<file path="src/rtl/chn_arb_rr.sv">
// rtl/chn_arb_rr.sv - channel-local requester arbiter with grant watchdog and TRN tx mux
module chn_arb_rr #(
  parameter int NREQ = 3,
  parameter int MODE = 0,
  parameter int TMO  = 256,
  parameter int TMOW = 16
) (
  input  logic              pcie_clk,
  input  logic              pcie_rst,
  input  logic              chn_trn,
  output logic              chn_reqep,
  output logic              chn_drvn,
  input  logic [NREQ-1:0]   req_ep,
  input  logic [NREQ-1:0]   drv_ep,
  output logic [NREQ-1:0]   my_trn,
  input  logic [NREQ*64-1:0] req_td,
  input  logic [NREQ*8-1:0] req_trem_n,
  input  logic [NREQ-1:0]   req_tsof_n,
  input  logic [NREQ-1:0]   req_teof_n,
  input  logic [NREQ-1:0]   req_tsrc_rdy_n,
  output logic [63:0]       trn_td,
  output logic [7:0]        trn_trem_n,
  output logic              trn_tsof_n,
  output logic              trn_teof_n,
  output logic              trn_tsrc_rdy_n,
  output logic [TMOW-1:0]   tmo_cnt
);

  localparam int GW = (NREQ > 1) ? $clog2(NREQ) : 1;
  localparam int WW = $clog2(TMO);

  typedef enum logic [2:0] {IDLE, WAIT_UP, GRANT, BUSY, REL} state_t;

  state_t          state, state_nxt;
  logic [GW-1:0]   g, g_nxt, last, last_nxt, winner;
  logic [WW-1:0]   wdog, wdog_nxt;
  logic [TMOW-1:0] tmo_nxt;
  logic            active;

  // Winner selection: rotating search after the previous grant, or lowest index.
  always_comb begin
    int            idx;
    logic [GW-1:0] idx_g;
    logic          found;
    winner = '0;
    found  = 1'b0;
    idx    = 0;
    idx_g  = '0;
    if (MODE == 1) begin
      for (int i = NREQ-1; i >= 0; i--)
        if (req_ep[i]) winner = GW'(i);
    end else begin
      for (int k = 1; k <= NREQ; k++) begin
        idx   = (int'(last) + k) % NREQ;
        idx_g = GW'(idx);
        if (!found && req_ep[idx_g]) begin
          winner = idx_g;
          found  = 1'b1;
        end
      end
    end
  end

  always_comb begin
    state_nxt = state;
    g_nxt     = g;
    last_nxt  = last;
    wdog_nxt  = wdog;
    tmo_nxt   = tmo_cnt;
    case (state)
      IDLE: begin
        if (|req_ep) begin
          g_nxt     = winner;
          state_nxt = WAIT_UP;
        end
      end
      WAIT_UP: begin
        if (chn_trn) begin
          state_nxt = GRANT;
          wdog_nxt  = '0;
        end else if (!req_ep[g]) begin
          state_nxt = REL;
        end
      end
      GRANT: begin
        if (drv_ep[g]) begin
          state_nxt = BUSY;
        end else if (!req_ep[g]) begin
          state_nxt = REL;
        end else if (wdog == WW'(TMO-1)) begin
          state_nxt = REL;
          if (tmo_cnt != '1) tmo_nxt = tmo_cnt + TMOW'(1);
        end else begin
          wdog_nxt = wdog + WW'(1);
        end
      end
      BUSY: begin
        if (!drv_ep[g]) state_nxt = REL;
      end
      REL: begin
        last_nxt  = g;
        state_nxt = IDLE;
      end
      default: state_nxt = IDLE;
    endcase
  end

  always_ff @(posedge pcie_clk) begin
    if (pcie_rst) begin
      state   <= IDLE;
      g       <= '0;
      last    <= GW'(NREQ-1);
      wdog    <= '0;
      tmo_cnt <= '0;
    end else begin
      state   <= state_nxt;
      g       <= g_nxt;
      last    <= last_nxt;
      wdog    <= wdog_nxt;
      tmo_cnt <= tmo_nxt;
    end
  end

  // Grant is gated by the live upstream grant so a revocation shows up immediately.
  assign active    = (state == GRANT) || (state == BUSY);
  assign chn_reqep = (state == WAIT_UP) || active;
  assign my_trn    = (active && chn_trn) ? (NREQ'(1) << g) : '0;
  assign chn_drvn  = active && drv_ep[g];

  always_comb begin
    trn_td         = 64'd0;
    trn_trem_n     = 8'hFF;
    trn_tsof_n     = 1'b1;
    trn_teof_n     = 1'b1;
    trn_tsrc_rdy_n = 1'b1;
    if (active) begin
      trn_td         = req_td[{g, 6'b0} +: 64];
      trn_trem_n     = req_trem_n[{g, 3'b0} +: 8];
      trn_tsof_n     = req_tsof_n[g];
      trn_teof_n     = req_teof_n[g];
      trn_tsrc_rdy_n = req_tsrc_rdy_n[g];
    end
  end

endmodule

</file>
<file path="config.mk">
export PLATFORM = ihp-sg13g2
export DESIGN_NAME = chn_arb_rr
export DESIGN_NICKNAME = d
export VERILOG_FILES = /design/src/rtl/chn_arb_rr.sv
export SDC_FILE = /design/constraint.sdc
export NUM_CORES = 1
export LEC_CHECK = 0
export BUFFER_PORTS_ARGS = -buffer_cell sg13g2_buf_4
export CORE_ASPECT_RATIO = 0.75
export CORE_MARGIN = 20
export CORE_UTILIZATION = 40
export DETAILED_ROUTE_END_ITERATION = 10
export PLACE_DENSITY = 0.89
export SYNTH_ARGS = -nofsm -noshare
export SYNTH_HDL_FRONTEND = slang
export SYNTH_SLANG_ARGS = --single-unit
</file>
<file path="constraint.sdc">
create_clock -name pcie_clk -period 1.57 [get_ports pcie_clk]
set_input_delay 0.314 -clock pcie_clk [delete_from_list [all_inputs] [get_ports pcie_clk]]
set_output_delay 0.314 -clock pcie_clk [all_outputs]
set_load 0.01 [all_outputs]
</file>
Word level (Yosys, flattened, before mapping)
Index checks and enable logic that the tools add are counted.
- add/sub/neg operators: 5
- multipliers: 0
- divide/modulo/power cells: 3
- magnitude comparators: 4
- eq/ne operators: 14
- shift operators: 3
- muxes and demuxes: 40
- bitwise gates (word level): 1
- reductions and logical operators: 15
- operator list (cell ; count):
    192-bit by 9-bit variable part select with 64-bit output ; 1
    32-bit by 3-bit remainder unit with 32-bit output, second input constant ; 3
    64-bit 2-to-1 mux ; 1
    8-bit 2-to-1 mux ; 5
    3-bit 2-to-1 mux ; 8
    24-bit by 6-bit variable part select with 8-bit output ; 1
    16-bit by 1-bit adder with 16-bit output, second input constant ; 1
    1-bit binary-select mux with 2-bit select ; 8
    16-bit != test, second input constant ; 1
    8-bit one-hot mux with 2 select lines ; 1
    1-bit 2-to-1 mux ; 13
    2-bit by 3-bit < comparator with 1-bit output, second input constant ; 4
    2-bit != test, second input constant ; 6
    3-bit one-hot mux with 4 select lines ; 1
    5-bit AND reduction ; 2
    8-bit by 1-bit adder with 8-bit output, second input constant ; 1
    8-bit equality test, second input constant ; 1
    2-bit by 2-bit adder with 3-bit output, second input constant ; 2
    3-bit by 2-bit equality test with 1-bit output, second input constant ; 2
    2-bit 2-to-1 mux ; 3
    1-bit logical AND ; 4
    4-bit != test, second input constant ; 1
    4-bit AND reduction ; 1
    2-bit by 1-bit adder with 3-bit output, second input constant ; 1
    other kinds (11) ; 13
- register bits: 31
- latch bits: 0
- bits in writable memories: 0
- memory bits (read-only): 0
- bits of input ports: 234
- output and inout bits: 96
- word-level logic and storage cells: 90
- memories kept: 0

Logic depth before layout (Yosys ltp)
- depth in word-level cells: 11
- gate-level depth with buffers: 9
- depth with buffers taken out: 5

Worst setup path before layout
No wires, ideal clock.
- kind: register to output
- start: reg g[1]
- end: out trn_td[57]
- arrival time: 1069 ps
- required time: 1256 ps
- slack: 187 ps
- stages on the path, launching flop included: 7
- buffers on the path: 3
- path through: dfrbpq_1 buf_2 buf_1 buf_1 mux2_1 a22oi_1 nor2_1
- cells in the longest elaborated chain, start to end: 2
- ends and longest elaborated chain (item ; line ; RTL):
    from (decl) ; 35 ; logic [GW-1:0] g, g_nxt, last, last_nxt, winner;
    from (signal assigned) ; 117 ; g <= g_nxt;
    192-bit by 9-bit variable part select with 64-bit output ; 137 ; trn_td = req_td[{g, 6'b0} +: 64];
    64-bit 2-to-1 mux ; 136 ; if (active) begin
    to (decl) ; 21 ; output logic [63:0] trn_td,
No other way between the ends.

Final worst setup path
- start: reg g[1]
- end: out trn_td[13]
The elaborated chain is that of the path after synthesis.

==> flow_summary.ini <==
[sta]
fin_ws_ns = 0.07587
slew_headroom = 0.8900
drv_fanout = 0
period_share = 0.9517
rsz0062_at_grt = false
slew_violations = 0
worstMarginPinSlew_ns = 0.2758
fin_skew_ns = 0.003294
setup_tns_ns = 0
fmax_mhz = 669.3
hold_violations = 0
post-route-min-period_ns = 1.494
setup_viol_count_final = 0

[worst_setup_path]
ff2ff_path_depth = 9
path_class = register to output pin
crit_fanout = 8
cp-endpoint = trn_td[13]
required_ns = 1.26
arrival_ns = 1.18
timing.rr.start = g[0]
cp-end-kind = output pin
r2r_slack_ns = 0.15
crit_path_start_kind = register
crit_start = g[1]
r2r-end = wdog[3]

[place]
gp_congestion = 0.6713
port_buffers = 329
dp_hpwl_mm = 26.96
pre_cts_slack_ns = 0.1203
placed_cell_area_um2 = 11790

[synthesis]
synthCells = 501
yosys_most_used_dff = dfrbpq_1
yosysSeqAreaShare = 0.2306
synth_top_area_share = 0.2315
synth_area_um2 = 6588
synth-seq-cells = 31
synthMuxAreaShare = 0.2315
yosys.area_share.simple = 0.2452
synth_top_area_cell = mux2_1
yosys-top-cells-area = mux2_1 23%, dfrbpq_1 23%, a22oi_1 14%
synth_comb_area_leader = simple AND/OR/NAND/NOR gates
synth-xor-area-share = 0.002204
synth.distinct_cells = 30
synth_compound_area_frac = 0.2048
yosys_warnings = 1
syn_avg_cell_area_um2 = 13.15

[routing]
ant_nets = 0
dr_wl_metal3_mm = 12.94
vias = 5393
avgViaCountPerCell = 6.006
wl_metal2_mm = 15.68
wl_metal4_mm = 1.548
wire_per_inst_um = 33.60
first_pass_iters = 4
totalWireLength_mm = 30.17
drc = 0
drtIter0Drc = 369

[grt]
grt_pass1_vias = 5364
grt_start_max_net_pins = 9
antenna_found_initial = 0
grt_overflow_total = 0
grt_use_total = 0.1404
grt_pass1_wl_mm = 43.17

[floorplan]
io_pins = 330
die_area_um2 = 28440
taps = 0
rows = 28
die_w_um = 188.2
core_area_um2 = 15650
die_h_um = 151.1
initial_core_util = 0.4210

[cts]
cts_tree = done
clk_pin_slew_ns = 0.02
htreeDepth = 3
postCtsHoldBufs = 0
cts_num_sinks = 31
root_buffer = buf_8
cts_max_path_buffers = 2
clk_latency_ns = 0.17
cts_buffers = 9

[finish]
layout.nets = 1133
final_area_um2 = 12100
insertedDiodeCount = 0
drive_gt1_frac = 0.4154
area_growth_pct = 83.64

[status]
status = finished clean

[power_and_ir_drop]
cellPowerDensity_nw_per_um2 = 251.4
ir_worst_vdd_mv = 4.764
power.leakage_uw = 0.3480

[hold_path]
hold_path.class = register to register

[flow_run]
cap_violations = 0
==> layout by cell type, fill, tap and decap left out, types with 10 or more instances in the layout <==
master / n
a21oi_1: 20
a22oi_1: 82
buf_1: 52
buf_2: 19
buf_4: 331
buf_8: 16
dfrbpq_1: 29
inv_1: 20
mux2_1: 84
nand2_1: 26
nand3_1: 11
nor2_1: 80
nor2b_1: 12
nor3_1: 10
tiehi: 31
==> through the flow <==
step | instances | util | hold WS (ns) | total power, uW
final | 898 | 0.7732 | 0.3387 | 3042
after global routing | 898 | 0.7732 | 0.3500 | 3161
after CTS | 897 | 0.7684 | 0.3377 | 2994
after detailed placement | 886 | 0.7536 | 0.3307 | 2332
after global placement | 886 | 0.7536 | 0.3141 | 2291
after floorplan | 531 | - | 0.2791 | 1674
==> report_power, final <==
part / switching [uW] / total, uW / internal [uW]
clock: 231 / 653 / 421
combinational: 564 / 1280 / 713
sequential: 17.1 / 1110 / 1090
==> synthesized netlist by cell type (7+ instances only) <==
| master | count |
|---|---|
| nand4_1 | 8 |
| nor3_1 | 10 |
| buf_1 | 42 |
| inv_1 | 19 |
| and2_1 | 9 |
| nand3_1 | 11 |
| dfrbpq_1 | 31 |
| o21ai_1 | 8 |
| nand3b_1 | 7 |
| a221oi_1 | 7 |
| nor2_1 | 80 |
| nor2b_1 | 12 |
| mux2_1 | 84 |
| a21o_1 | 7 |
| nand2_1 | 26 |
| a22oi_1 | 82 |
| a21oi_1 | 20 |
==> how the worst min path moves through the flow <==
stage | start | end | slack (ns) | cells past startpoint
2_1_floorplan | wdog[7] | wdog[7] | 0.28 | 2
3_3_place_gp | wdog[7] | wdog[7] | 0.31 | 2
3_5_place_dp | wdog[7] | wdog[7] | 0.33 | 2
4_1_cts | wdog[7] | wdog[7] | 0.34 | 2
5_1_grt | wdog[7] | wdog[7] | 0.35 | 2
6_report | last[0] | last[0] | 0.34 | 2
==> layout make-up <==
class / count / area [um2]
timing repair buffer: 409 / 5519
multi-input combinational: 398 / 4511
fill: 680 / 3549
sequential: 31 / 1522
tie: 31 / 225.0
clock buffer: 9 / 212.3
inverter: 19 / 103.4
clock inverter: 1 / 5.443
==> registers in the layout (all words and copies together) (netlist names) <==
register	count
last	2
wdog	8
g	2
tmo_cnt	16
state	3
==> critical path, cell delays in order, from the launching register on <==
cell	delay, ns
dfrbpq_2	0.22
buf_8	0.10
buf_8	0.08
buf_2	0.15
mux2_1	0.21
a22oi_1	0.12
nor2_1	0.06
buf_4	0.08
==> metal layers <==
layer / track usage / vias to the layer above / part of all wire
Metal4: 0.004452 / 0 / 0.051
Metal1: - / 2614 / -
Metal2: 0.3703 / 2542 / 0.52
Metal3: 0.2102 / 237 / 0.43
Metal5: 0 / - / 0
==> kinds of logic after synthesis <==
family / after synthesis
simple gates: 188
compound gates: 125
mux: 84
buf+inv: 71
flops: 31
xor+xnor: 1
other cells: 1
==> repair_timing <==
item                                    4_1_cts  5_1_grt
resized for setup                             4       13
endpoints found under the setup margin       21       62
setup buffers                                 1        1
cloned                                        0        0
No activity file was read; power rests on OpenSTA's default activity.
